$ cat src/rtl/tcp_tx_arbiter.sv
// Round-robin, message-granular arbiter sharing the eth_vlg raw-TCP transmit port between N byte streams.
// Optional header byte per grant when TCP_TX_ARB_HDR_EN is defined.
module tcp_tx_arbiter #(
  parameter int N          = 4,
  parameter int MAX_MSG    = 1024,
  parameter int IDLE_TICKS = 1000
) (
  input  logic                 clk,
  input  logic                 rst,
  input  logic                 connected,
  input  logic [N-1:0]         req_vin,
  input  logic [N*8-1:0]       req_din,
  input  logic [N-1:0]         req_last,
  output logic [N-1:0]         req_cts,
  input  logic                 tcp_cts,
  output logic [7:0]           tcp_din,
  output logic                 tcp_vin,
  output logic                 tcp_snd,
  output logic [$clog2(N)-1:0] gnt_id,
  output logic                 busy
);

  localparam int GW = $clog2(N);
  localparam int BW = $clog2(MAX_MSG + 1);
  localparam int IW = (IDLE_TICKS > 1) ? $clog2(IDLE_TICKS) : 1;

  localparam logic [BW-1:0] BYTE_LAST = BW'(MAX_MSG - 1);
  localparam logic [IW-1:0] IDLE_LAST = IW'(IDLE_TICKS - 1);
  localparam logic [GW-1:0] GNT_MAX   = GW'(N - 1);

  typedef enum logic [1:0] {
    IDLE   = 2'd0,
    HDR    = 2'd1,
    STREAM = 2'd2,
    FLUSH  = 2'd3
  } state_e;

  state_e        state_q, state_d;
  logic [GW-1:0] gnt_q, gnt_d;
  logic [GW-1:0] rr_q, rr_d;
  logic [BW-1:0] byte_cnt_q, byte_cnt_d;
  logic [IW-1:0] idle_cnt_q, idle_cnt_d;
  logic          vin_q, vin_d;
  logic [7:0]    din_q, din_d;

  logic          cts_ok;
  logic          xfer;
  logic          xfer_last;
  logic [7:0]    xfer_byte;
  logic          sel_found;
  logic [GW-1:0] sel_idx;

  assign cts_ok    = tcp_cts && connected;
  assign xfer      = (state_q == STREAM) && cts_ok && req_vin[gnt_q];
  assign xfer_last = req_last[gnt_q];
  assign xfer_byte = req_din[{gnt_q, 3'b000} +: 8];

  // Only the granted requester ever sees ready, and only while the stack can take a byte.
  always_comb begin
    req_cts = '0;
    for (int i = 0; i < N; i++) begin
      req_cts[i] = (state_q == STREAM) && (gnt_q == GW'(i)) && cts_ok;
    end
  end

  // First active request at or after the round-robin pointer, wrapping modulo N.
  always_comb begin
    sel_found = 1'b0;
    sel_idx   = '0;
    for (int k = 0; k < N; k++) begin
      if (!sel_found && req_vin[(int'(rr_q) + k) % N]) begin
        sel_found = 1'b1;
        sel_idx   = GW'((int'(rr_q) + k) % N);
      end
    end
  end

  always_comb begin
    // NOTE: every variable written here gets a default first, so no path can leave one unassigned and infer a latch.
    state_d    = state_q;
    gnt_d      = gnt_q;
    rr_d       = rr_q;
    byte_cnt_d = byte_cnt_q;
    idle_cnt_d = idle_cnt_q;
    vin_d      = 1'b0;
    din_d      = 8'h00;

    if (xfer) begin
      vin_d = 1'b1;
      din_d = xfer_byte;
    end

    unique case (state_q)
      IDLE: begin
        if (connected && sel_found) begin
          gnt_d      = sel_idx;
          byte_cnt_d = '0;
          idle_cnt_d = '0;
`ifdef TCP_TX_ARB_HDR_EN
          state_d    = HDR;
`else
          state_d    = STREAM;
`endif
        end
      end

`ifdef TCP_TX_ARB_HDR_EN
      HDR: begin
        if (cts_ok) begin
          vin_d      = 1'b1;
          din_d      = {4'hA, 1'b0, 3'(gnt_q)};
          byte_cnt_d = byte_cnt_q + 1'b1;
          idle_cnt_d = '0;
          state_d    = (byte_cnt_q == BYTE_LAST) ? FLUSH : STREAM;
        end else if (idle_cnt_q == IDLE_LAST) begin
          state_d = FLUSH;
        end else begin
          idle_cnt_d = idle_cnt_q + 1'b1;
        end
      end
`else
      HDR: state_d = IDLE;
`endif

      STREAM: begin
        // A transfer always beats the idle timeout in the same cycle.
        if (xfer) begin
          byte_cnt_d = byte_cnt_q + 1'b1;
          idle_cnt_d = '0;
          if (xfer_last || (byte_cnt_q == BYTE_LAST)) begin
            state_d = FLUSH;
          end
        end else if (idle_cnt_q == IDLE_LAST) begin
          state_d = FLUSH;
        end else begin
          idle_cnt_d = idle_cnt_q + 1'b1;
        end
      end

      FLUSH: begin
        rr_d    = (gnt_q == GNT_MAX) ? '0 : gnt_q + GW'(1);
        state_d = IDLE;
      end

      default: state_d = IDLE;
    endcase

    // Losing the connection abandons the grant without flushing or advancing fairness.
    if (!connected) begin
      state_d = IDLE;
      rr_d    = rr_q;
    end
  end

  always_ff @(posedge clk) begin
    // NOTE: sequential state uses non-blocking assignments so every register samples pre-edge values.
    if (rst) begin
      state_q    <= IDLE;
      gnt_q      <= '0;
      rr_q       <= '0;
      byte_cnt_q <= '0;
      idle_cnt_q <= '0;
      vin_q      <= 1'b0;
      din_q      <= 8'h00;
    end else begin
      state_q    <= state_d;
      gnt_q      <= gnt_d;
      rr_q       <= rr_d;
      byte_cnt_q <= byte_cnt_d;
      idle_cnt_q <= idle_cnt_d;
      vin_q      <= vin_d;
      din_q      <= din_d;
    end
  end

  // The final byte registered on entry to FLUSH is on tcp_vin in the same cycle as the strobe.
  assign tcp_snd = (state_q == FLUSH) && connected && (byte_cnt_q != '0);
  assign tcp_vin = vin_q;
  assign tcp_din = din_q;
  assign gnt_id  = gnt_q;
  assign busy    = (state_q != IDLE);

endmodule

$ cat config.mk
export PLATFORM = ihp-sg13g2
export DESIGN_NAME = tcp_tx_arbiter
export DESIGN_NICKNAME = d
export VERILOG_FILES = /design/src/rtl/tcp_tx_arbiter.sv
export SDC_FILE = /design/constraint.sdc
export NUM_CORES = 1
export LEC_CHECK = 0
export ABC_AREA = 1
export BUFFER_PORTS_ARGS = -buffer_cell sg13g2_buf_2
export CAP_MARGIN = 20
export CORE_UTILIZATION = 58
export CTS_BUF_LIST = sg13g2_buf_4 sg13g2_buf_8 sg13g2_buf_16
export DETAILED_ROUTE_END_ITERATION = 6
export GPL_ROUTABILITY_DRIVEN = 0
export PLACE_DENSITY = 0.85
export SLEW_MARGIN = 10
export SYNTH_ARGS = -nofsm -noshare
export SYNTH_HDL_FRONTEND = slang
export SYNTH_SLANG_ARGS = --single-unit
$ cat constraint.sdc
create_clock -name clk -period 2.4 [get_ports clk]
set_input_delay 0.12 -clock clk [delete_from_list [all_inputs] [get_ports clk]]
set_output_delay 0.12 -clock clk [all_outputs]
set_load 0.02 [all_outputs]
Word-level counts from Yosys, hierarchy flattened --
Cells that the tools add are included.
Operators by class: multiplexer cells 37, eq/ne operators 13, order comparisons 5, multiply operators 0, shift operators 1, div/mod/pow operators 0, add/sub/neg operators 6, bitwise gates (word level) 5, reduce and logical (&&, ||, !) cells 37
Operators with widths (number):
- $shiftx A32 B6 Y8 | 1
- $mux W10 | 3
- $mux W11 | 2
- $pmux W11 S2 | 1
- $pmux W10 S2 | 1
- $mux W2 | 9
- $logic_and A1 B1 Y1 | 17
- $mux W1 | 14
- $bmux W1 S2 | 6
- $lt A3 B4 Y1 const B | 3
- $reduce_or A2 Y1 | 6
- $add A11 B1 Y11 const B | 1
- $eq A11 B10 Y1 const B | 1
- $reduce_bool A11 Y1 | 1
- $add A10 B1 Y10 const B | 1
- $eq A10 B10 Y1 const B | 1
- $reduce_and A3 Y1 | 3
- $eq A2 B2 Y1 const B | 4
- $lt A2 B3 Y1 const B | 2
- $ne A3 B2 Y1 const B | 2
- $pmux W2 S3 | 1
- $add A2 B1 Y2 const B | 2
- $add A2 B2 Y2 const B | 2
- $eq A2 B1 Y1 const B | 2
- other kinds (9) | 18
Word-level totals: output and inout bits 17, latch bits 0, memory bits (writable) 0, word-level logic and storage cells 111, flip-flop bits (word level) 36, input port bits 44, ROM bits 0, memories 0

Logic depth before layout (Yosys ltp) --
Gate-level depths: netlist of run 1.
depth in word-level cells 17, depth in mapped cells 12, gate-level depth less buffers 12

Worst setup path after synthesis of run 1 --
OpenSTA, ideal clock, no wires.
kind register to register, start reg gnt_q[0] (netlist: gnt_id[0]), end reg byte_cnt_q[8], cell stages (with the launch flop) 12, library setup time 127 ps, arrival 1083 ps, data required time 2273 ps, path buffers 1, setup slack 1190 ps, period minus slack after synthesis 1210 ps, cells stage by stage dfrbpq_1 > nand2_1 > inv_2 > a22oi_1 > nand2_1 > nand2_2 > nand2_2 > inv_2 > nor2_2 > buf_8 > a21oi_2 > nor3_2
Between the ends: word-level cells in the longest chain between the ends 5
Ends and longest elaborated chain:
- start, declared | line 39 | logic [GW-1:0] gnt_q, gnt_d;
- start signal, assigned | line 167 | gnt_q <= gnt_d;
- $bmux W1 S2 | line 54 | assign xfer = (state_q == STREAM) && cts_ok && req_vin[gnt_q];
- $mux W1 (not written as such) | line 54
- $logic_and A1 B1 Y1 | line 54
- $ne A2 B2 Y1 (no line)
- $reduce_and A3 Y1 (no line)
- end signal, assigned | line 169 | byte_cnt_q <= byte_cnt_d;
- end, declared | line 41 | logic [BW-1:0] byte_cnt_q, byte_cnt_d;
Every way passes these cells. The select of a mux whose other input is x is not followed. A chain may end at the register's enable or synchronous reset.

Final worst setup path of run 1 --
start reg rr_q[0], end reg byte_cnt_q[2]
Between the ends: word-level cells in the longest chain between the ends 15, elaborated cells on any way between the ends 27, classes of those cells add/sub (3); eq/ne (1); mux (15); reduce/logical (8)
Ends and longest elaborated chain:
- start, declared | line 40 | logic [GW-1:0] rr_q, rr_d;
- start signal, assigned | line 168 | rr_q <= rr_d;
- $add A2 B1 Y2 or $bmux W1 S2 (tied branches) | line 71 | if (!sel_found && req_vin[(int'(rr_q) + k) % N]) begin
- $bmux W1 S2 or $mux W1 (tied branches) | line 71
- $mux W1 (not written as such) | line 71
- $mux W1 (not written as such) or $logic_not A1 Y1 (tied branches) | line 71
- $logic_and A1 B1 Y1 | line 71
- $mux W1 | line 71
- $logic_not A1 Y1 | line 71
- $logic_and A1 B1 Y1 | line 71
- $mux W1 | line 71
- $logic_not A1 Y1 | line 71
- $logic_and A1 B1 Y1 | line 71
- $mux W1 * | line 71
- $logic_and A1 B1 Y1 * | line 95 | if (connected && sel_found) begin
- $ne A2 B2 Y1 (no line) *
- $reduce_and A3 Y1 (no line) *
Every way passes the cells marked *; elsewhere a longest branch is shown, timed or not. The select of a mux whose other input is x is not followed.

==> reports/metrics.csv, run 1 <==
metric,value,unit
run status,"finished, final reports clean",
"Core Util, Final",0.749,
Final Hold Fails,0,
worst hold path class,in2reg,
Post-Synthesis Cell Area,0.00394,sq mm
Worst Path Buf+Inv,2,
grt ovf,0,
Metal2 wire length,4070,microns
Skew-Pair Late Insertion Delay,0.22,ns
core area,0.00652,sq mm
Area Growth Syn to Fin,23.9,%
Metal3 WL,3590,microns
crit end category,flip-flop,
Setup CP Type,reg2reg,
fin crit share,0.702,
via density per instance,5.42,
CP Launch Type,flip-flop,
Max Cap Viol,0,
Total GRT Usage,0.0822,
top layer in use,Metal4,
slowest CP cell,dfrbpq_1,
Die Y,117,microns
Gate Count Post-Synth,285,
# setup viols final,0,
Core Rows,21,
vias in the first global route,2120,
"delay-heaviest family, CP",simple AND/OR/NAND/NOR gates,
Post-DP Area,0.00473,sq mm
router iterations before antenna repair,4,
die width,117,microns
Slew Limit Fails,0,
LEAKAGE,0.126,uW
"Hold-fix buffers, CTS",0,
unrepaired setup endpoints after global routing,no,
die area,0.0138,sq mm
DR WL Metal4,215,microns
sequential cell area fraction in the yosys report,0.448,
setup TNS,0,ns
# Taps,0,
pin count of the biggest net entering global routing,9,
synth unique cells,27,
Residual DRC,0,
# IOs,61,
first-pass GRT wire length,12700,microns
clock sink total,36,
Final min period,1.68,ns
Max Freq,594,MHz
Nets,437,
wire per inst,19.9,microns
crit-path max cell delay,0.23,ns
"non-filler cells, final",395,
R2R Setup Slk,0.72,ns
vias,2142,
share of post-route cells with drive strength above 1,0.248,
"CTS clk-pin slew, worst paths",0.04,ns
Root Driver,buf_4,
syn avg cell area,13.8,sq um
skew final,0.00567,ns
Placed Cells incl. Taps,382,
Syn. warnings,1,
final WL,7870,microns
final instance area,0.00488,sq mm
Max transition margin,0.910,
PortBufs,60,
Starting Density,0.605,
CP required,2.49,ns
crit-path max FO,7,
peak supply drop,2.26,mV
antenna violations before repair,0,
post-cts resize count,0,
Final HPWL DP,6350,microns
worst path cell trace,buf_1 > o21ai_1 > nor2_2 > nand2_1 > nand2_2 > nand2_1 > nand2b_2 > nor2_2 > buf_1 > a21oi_1 > nor3_1,
Ant. Diodes,0,
Routed Antenna Nets,0,
Power Dens Cells,254,mW/mm^2
worst-margin pin slew,0.227,ns
level count of the clock H-tree,3,
CTS Buf Count,9,
max-fanout violation count,0,
CTS tree,done,
CP arrival,1.77,ns
drt initial violations,122,
postcts setup bufs,0,
clock buffer depth,2,
register bit count reported by yosys,36,
-- layer usage --
metal   vias up  GRT usage
Metal5        -          0
Metal4        0    0.00103
Metal3       36      0.128
Metal2      940      0.210
Metal1     1166          -
-- layout make-up --
class | count | area [sq um]
clock buffer | 9 | 131
clock inverter | 4 | 21.8
fill | 306 | 1630
inverter | 40 | 225
multi-input combinational | 200 | 1860
sequential | 36 | 1760
tie | 36 | 261
timing repair buffer | 70 | 617
-- worst paths after layout --
kind | startpoint | to | cells after the start
setup / recovery | rr_q[0] | byte_cnt_q[2] | 11
hold / removal | connected | state_q[1] | 3
setup reg to reg | rr_q[0] | byte_cnt_q[2] | 11
hold reg to reg | idle_cnt_q[2] | idle_cnt_q[2] | 2
-- power breakdown --
| part | internal (uW) | switching [uW] |
|---|---|---|
| logic | 49.5 | 81.0 |
| registers | 821 | 6.56 |
| clock network | 142 | 139 |
-- cell families after synthesis --
| family | Yosys count | synth area share |
|---|---|---|
| XOR/XNOR | 1 | 0.00368 |
| flip-flops | 36 | 0.448 |
| other | 1 | 0.00184 |
| AND/OR/NAND/NOR | 120 | 0.269 |
| AO/OA/AOI/OAI | 79 | 0.200 |
| buffers and inverters | 48 | 0.0778 |
-- flip-flops by register name, indices dropped and copies added, names as in the netlist --
name / cells
byte_cnt_q: 11
gnt_id: 2
idle_cnt_q: 10
rr_q: 2
state_q: 2
tcp_din: 8
tcp_vin: 1
-- cells in the mapped netlist --
cell type  instances  area [sq um]
dfrbpq_1          36          1760
inv_1             36           196
nor2_1            36           261
a21oi_1           35           318
nand2_1           32           232
a22oi_1           21           228
o21ai_1           17           154
nor2b_1            9          81.6
nor3_2             8           131
nand3_1            7          63.5
nor3_1             7          63.5
a21oi_2            6          87.1
buf_1              6          43.5
nand2_2            6          65.3
inv_2              4          29.0
nor2_2             4          43.5
nor4_1             4          43.5
nand4_1            2          21.8
and2_1             1          9.07
buf_4              1          14.5
buf_8              1          23.6
nand2b_1           1          9.07
nand2b_2           1          14.5
nand3b_1           1          12.7
or2_1              1          9.07
tiehi              1          7.26
xnor2_1            1          14.5
-- layout by cell type, fill, tap and decap left out, types with 10 or more instances in the layout --
cell type	count
nor2_1	36
inv_1	40
tiehi	36
o21ai_1	17
a21oi_1	35
buf_1	10
nand2_1	32
a22oi_1	21
dfrbpq_1	36
buf_2	60
-- through the flow --
step                setup WS, ns  total power (uW)  hold WS, ns
finish                     0.715              1240        0.102
global route               0.563              1290       0.0942
CTS                        0.737              1250       0.0921
detailed placement         0.772               965        0.287
global placement           0.821               962        0.275
floorplan                   1.19               918        0.179
-- worst reg2reg max path: cells and delay by family (launching register included) --
family	cells	stage delay, ns
flops	1	0.23
compound gates	2	0.33
simple gates	7	0.63
buf+inv	2	0.36
Note: power is estimated with default switching activity, not from simulation.
==> inputs of run 2 (changes only) <==
Settings changed: ABC_AREA 1 to 0, CORE_UTILIZATION 58 to 49, PLACE_DENSITY 0.85 to 0.76.
Clock period 2.4 ns to 1.5 ns, I/O delays scaled along.
==> run 2 against run 1 <==
Compared with the run above:
- sequential share of layout area increased by 1.1 points
- area after synthesis decreased by 2.5%
- hold slack got worse by 0.042 ns
- core utilization decreased by 13 points
- register-to-register slack got worse by 0.51 ns
- via count decreased by 15%
- design area decreased by 3.1%
- sequential power increased by 58%
- total power increased by 54%
- synthesized cell count decreased by 23%
- first-iteration DRC count decreased by 34%
- global-route usage decreased by 1.4 points
==> reports/metrics.csv, run 2 <==
metric,value,unit,change
most frequent cells in the layout,"60 x buf_2, 36 x dfrbpq_1, 36 x tiehi",,
# Taps,0,,unchanged
LEAKAGE,0.198,uW,+57%
R2R Setup Slk,0.21,ns,-0.51 ns
CP arrival,1.39,ns,-0.38 ns
Post-Synthesis Cell Area,0.00384,sq mm,-2.5%
final WL,7520,microns,-4.5%
largest reg by FF count,byte_cnt_q,,
Setup CP Type,reg2reg,,
Post-DP Area,0.00458,sq mm,-3.2%
Final min period,1.29,ns,-0.390 ns
router iterations before antenna repair,4,,unchanged
clock sink total,36,,unchanged
CP Launch Type,flip-flop,,
Power Dens Cells,403,mW/mm^2,+59%
via density per instance,5.57,,+2.7%
synth unique cells,33,,+22%
final instance area,0.00473,sq mm,-3.1%
CTS tree,done,,
Max Freq,772,MHz,+30%
post-cts resize count,0,,unchanged
worst hold path class,in2reg,,
CTS Buf Count,9,,unchanged
peak supply drop,3.15,mV,+39%
Worst R2R Start,gnt_id[0],,
synth cell count leaders,"36 x dfrbpq_1, 20 x nor2_1, 18 x a21oi_1, 11 x nand2_1",,
Core Rows,23,,+9.5%
Gate Count Post-Synth,219,,-23%
"area leader, netlist",dfrbpq_1,,
Skew-Pair Late Insertion Delay,0.22,ns,about the same
setup TNS,0,ns,unchanged
Metal3 WL,2620,microns,-27%
Routed Antenna Nets,0,,unchanged
area of the multi-input gates,0.00188,sq mm,+0.97%
"count leader, synth",dfrbpq_1,,
Root Driver,buf_4,,
Nets,369,,-16%
"Top FF cell, synth",dfrbpq_1,,
fin crit share,0.863,,+0.161
vias,1821,,-15%
Area Growth Syn to Fin,23.2,%,
Total GRT Usage,0.0683,,-0.0138
grt ovf,0,,unchanged
Syn. warnings,1,,unchanged
unrepaired setup endpoints after global routing,no,,
Die Y,124,microns,+5.2%
Max Cap Viol,0,,unchanged
DR WL Metal4,176,microns,-18%
"Hold-fix buffers, CTS",0,,unchanged
Slew Limit Fails,0,,unchanged
wire per inst,23.0,microns,+15%
PortBufs,60,,unchanged
clock buffer depth,2,,unchanged
Final HPWL DP,5960,microns,-6.3%
register bit count reported by yosys,36,,unchanged
Yosys top cell area share,0.459,,+0.0115
level count of the clock H-tree,3,,unchanged
Placed Cells incl. Taps,314,,-18%
vias in the first global route,1800,,-15%
pin count of the biggest net entering global routing,9,,unchanged
Metal2 wire length,4720,microns,+16%
Hold Crit Endpoint,state_q[0],,
max FFs per register,11,,unchanged
reg2reg end,idle_cnt_q[9],,
hold path start,connected,,
sequential cell area fraction in the yosys report,0.459,,+0.0115
"non-filler cells, final",327,,-17%
Max transition margin,0.855,,-0.0550
Residual DRC,0,,unchanged
sequential standard cell area,0.00176,sq mm,unchanged
# setup viols final,0,,unchanged
CP required,1.59,ns,-0.90 ns
core area,0.00764,sq mm,+17%
first-pass GRT wire length,11500,microns,-9.2%
"CTS clk-pin slew, worst paths",0.04,ns,about the same
Final Hold Fails,0,,unchanged
max-fanout violation count,0,,unchanged
ranking of synthesized cells by area,"dfrbpq_1 46%, mux4_1 9.9%, a21oi_1 4.3%",,
crit end category,flip-flop,,
Starting Density,0.503,,-0.102
crit-path max FO,8,,+1
run status,"finished, final reports clean",,
Worst Reg-to-Reg Cells,5,,-6
PnR Total Power,1910,uW,+54%
die area,0.0153,sq mm,+11%
# IOs,61,,unchanged
syn avg cell area,17.5,sq um,+27%
hold depth,3,,unchanged
drt initial violations,80,,-34%
skew final,0.00475,ns,-0.000914 ns
antenna violations before repair,0,,unchanged
Ant. Diodes,0,,unchanged
fill count,425,,+39%
"most common cell after layout, fill and taps aside",buf_2,,
share of post-route cells with drive strength above 1,0.223,,-0.0249
die width,124,microns,+5.2%
postcts setup bufs,0,,unchanged
worst-margin pin slew,0.364,ns,+0.138 ns
[run 2: changes by cell type in the layout (fill, tap and decap cells not counted), moves of 7 or more]
cell and change:
mux4_1 +10, xor2_1 +7, inv_1 -27, nand4_1 +7, nand2_1 -21, o21ai_1 -8, a22oi_1 -21, a21oi_1 -17
nor2_1 -16, nor3_2 -8
[run 2: area by class of cell]
| type | instances | share of cell area |
|---|---|---|
| clock buffer | 9 | 0.0276 |
| clock inverter | 4 | 0.00460 |
| inverter | 9 | 0.0104 |
| multi-input combinational | 162 | 0.398 |
| sequential | 36 | 0.373 |
| tie | 36 | 0.0552 |
| timing repair buffer | 71 | 0.132 |
[run 2: worst max-delay path: stages, from the launching register on]
cell and delay (ns):
dfrbpq_1 0.28, mux4_1 0.32, nand3_1 0.12, nand3_1 0.16, buf_1 0.18, o21ai_1 0.10
[run 2: through the flow]
stage,setup slack [ns],util,hold slack [ns]
2_1_floorplan,0.250,-,0.134
3_3_place_gp,0.266,0.600,0.287
3_5_place_dp,0.231,0.600,0.285
4_1_cts,0.215,0.620,0.0447
5_1_grt,0.105,0.620,0.0453
6_report,0.205,0.620,0.0599
[run 2: logic make-up after synthesis]
group / synth area share
flops: 0.459
buf+inv: 0.0491
simple gates: 0.262
mux: 0.109
other cells: 0.00189
compound gates: 0.0888
xor+xnor: 0.0302
[run 2: per-layer routing]
layer,vias to the layer above,track usage,part of all wire
Metal4,2,0.00153,0.023
Metal1,1001,-,-
Metal2,784,0.201,0.63
Metal5,-,0,0.00040
Metal3,34,0.0863,0.35
[run 2: report_power, final]
| part | switching (uW) | internal, uW | total [uW] |
|---|---|---|---|
| clock | 220 | 227 | 448 |
| sequential | 4.44 | 1300 | 1310 |
| combinational | 72.1 | 80.3 | 152 |
| total | 297 | 1610 | 1910 |
[run 2: how the worst max path moves through the flow]
stage,to,start,slack [ns]
after global placement,idle_cnt_q[8],state_q[0],0.27
final,idle_cnt_q[9],gnt_id[0],0.21
after CTS,idle_cnt_q[9],gnt_id[0],0.22
after detailed placement,idle_cnt_q[9],gnt_id[0],0.23
after floorplan,idle_cnt_q[1],gnt_id[0],0.25
after global routing,idle_cnt_q[9],gnt_id[0],0.11
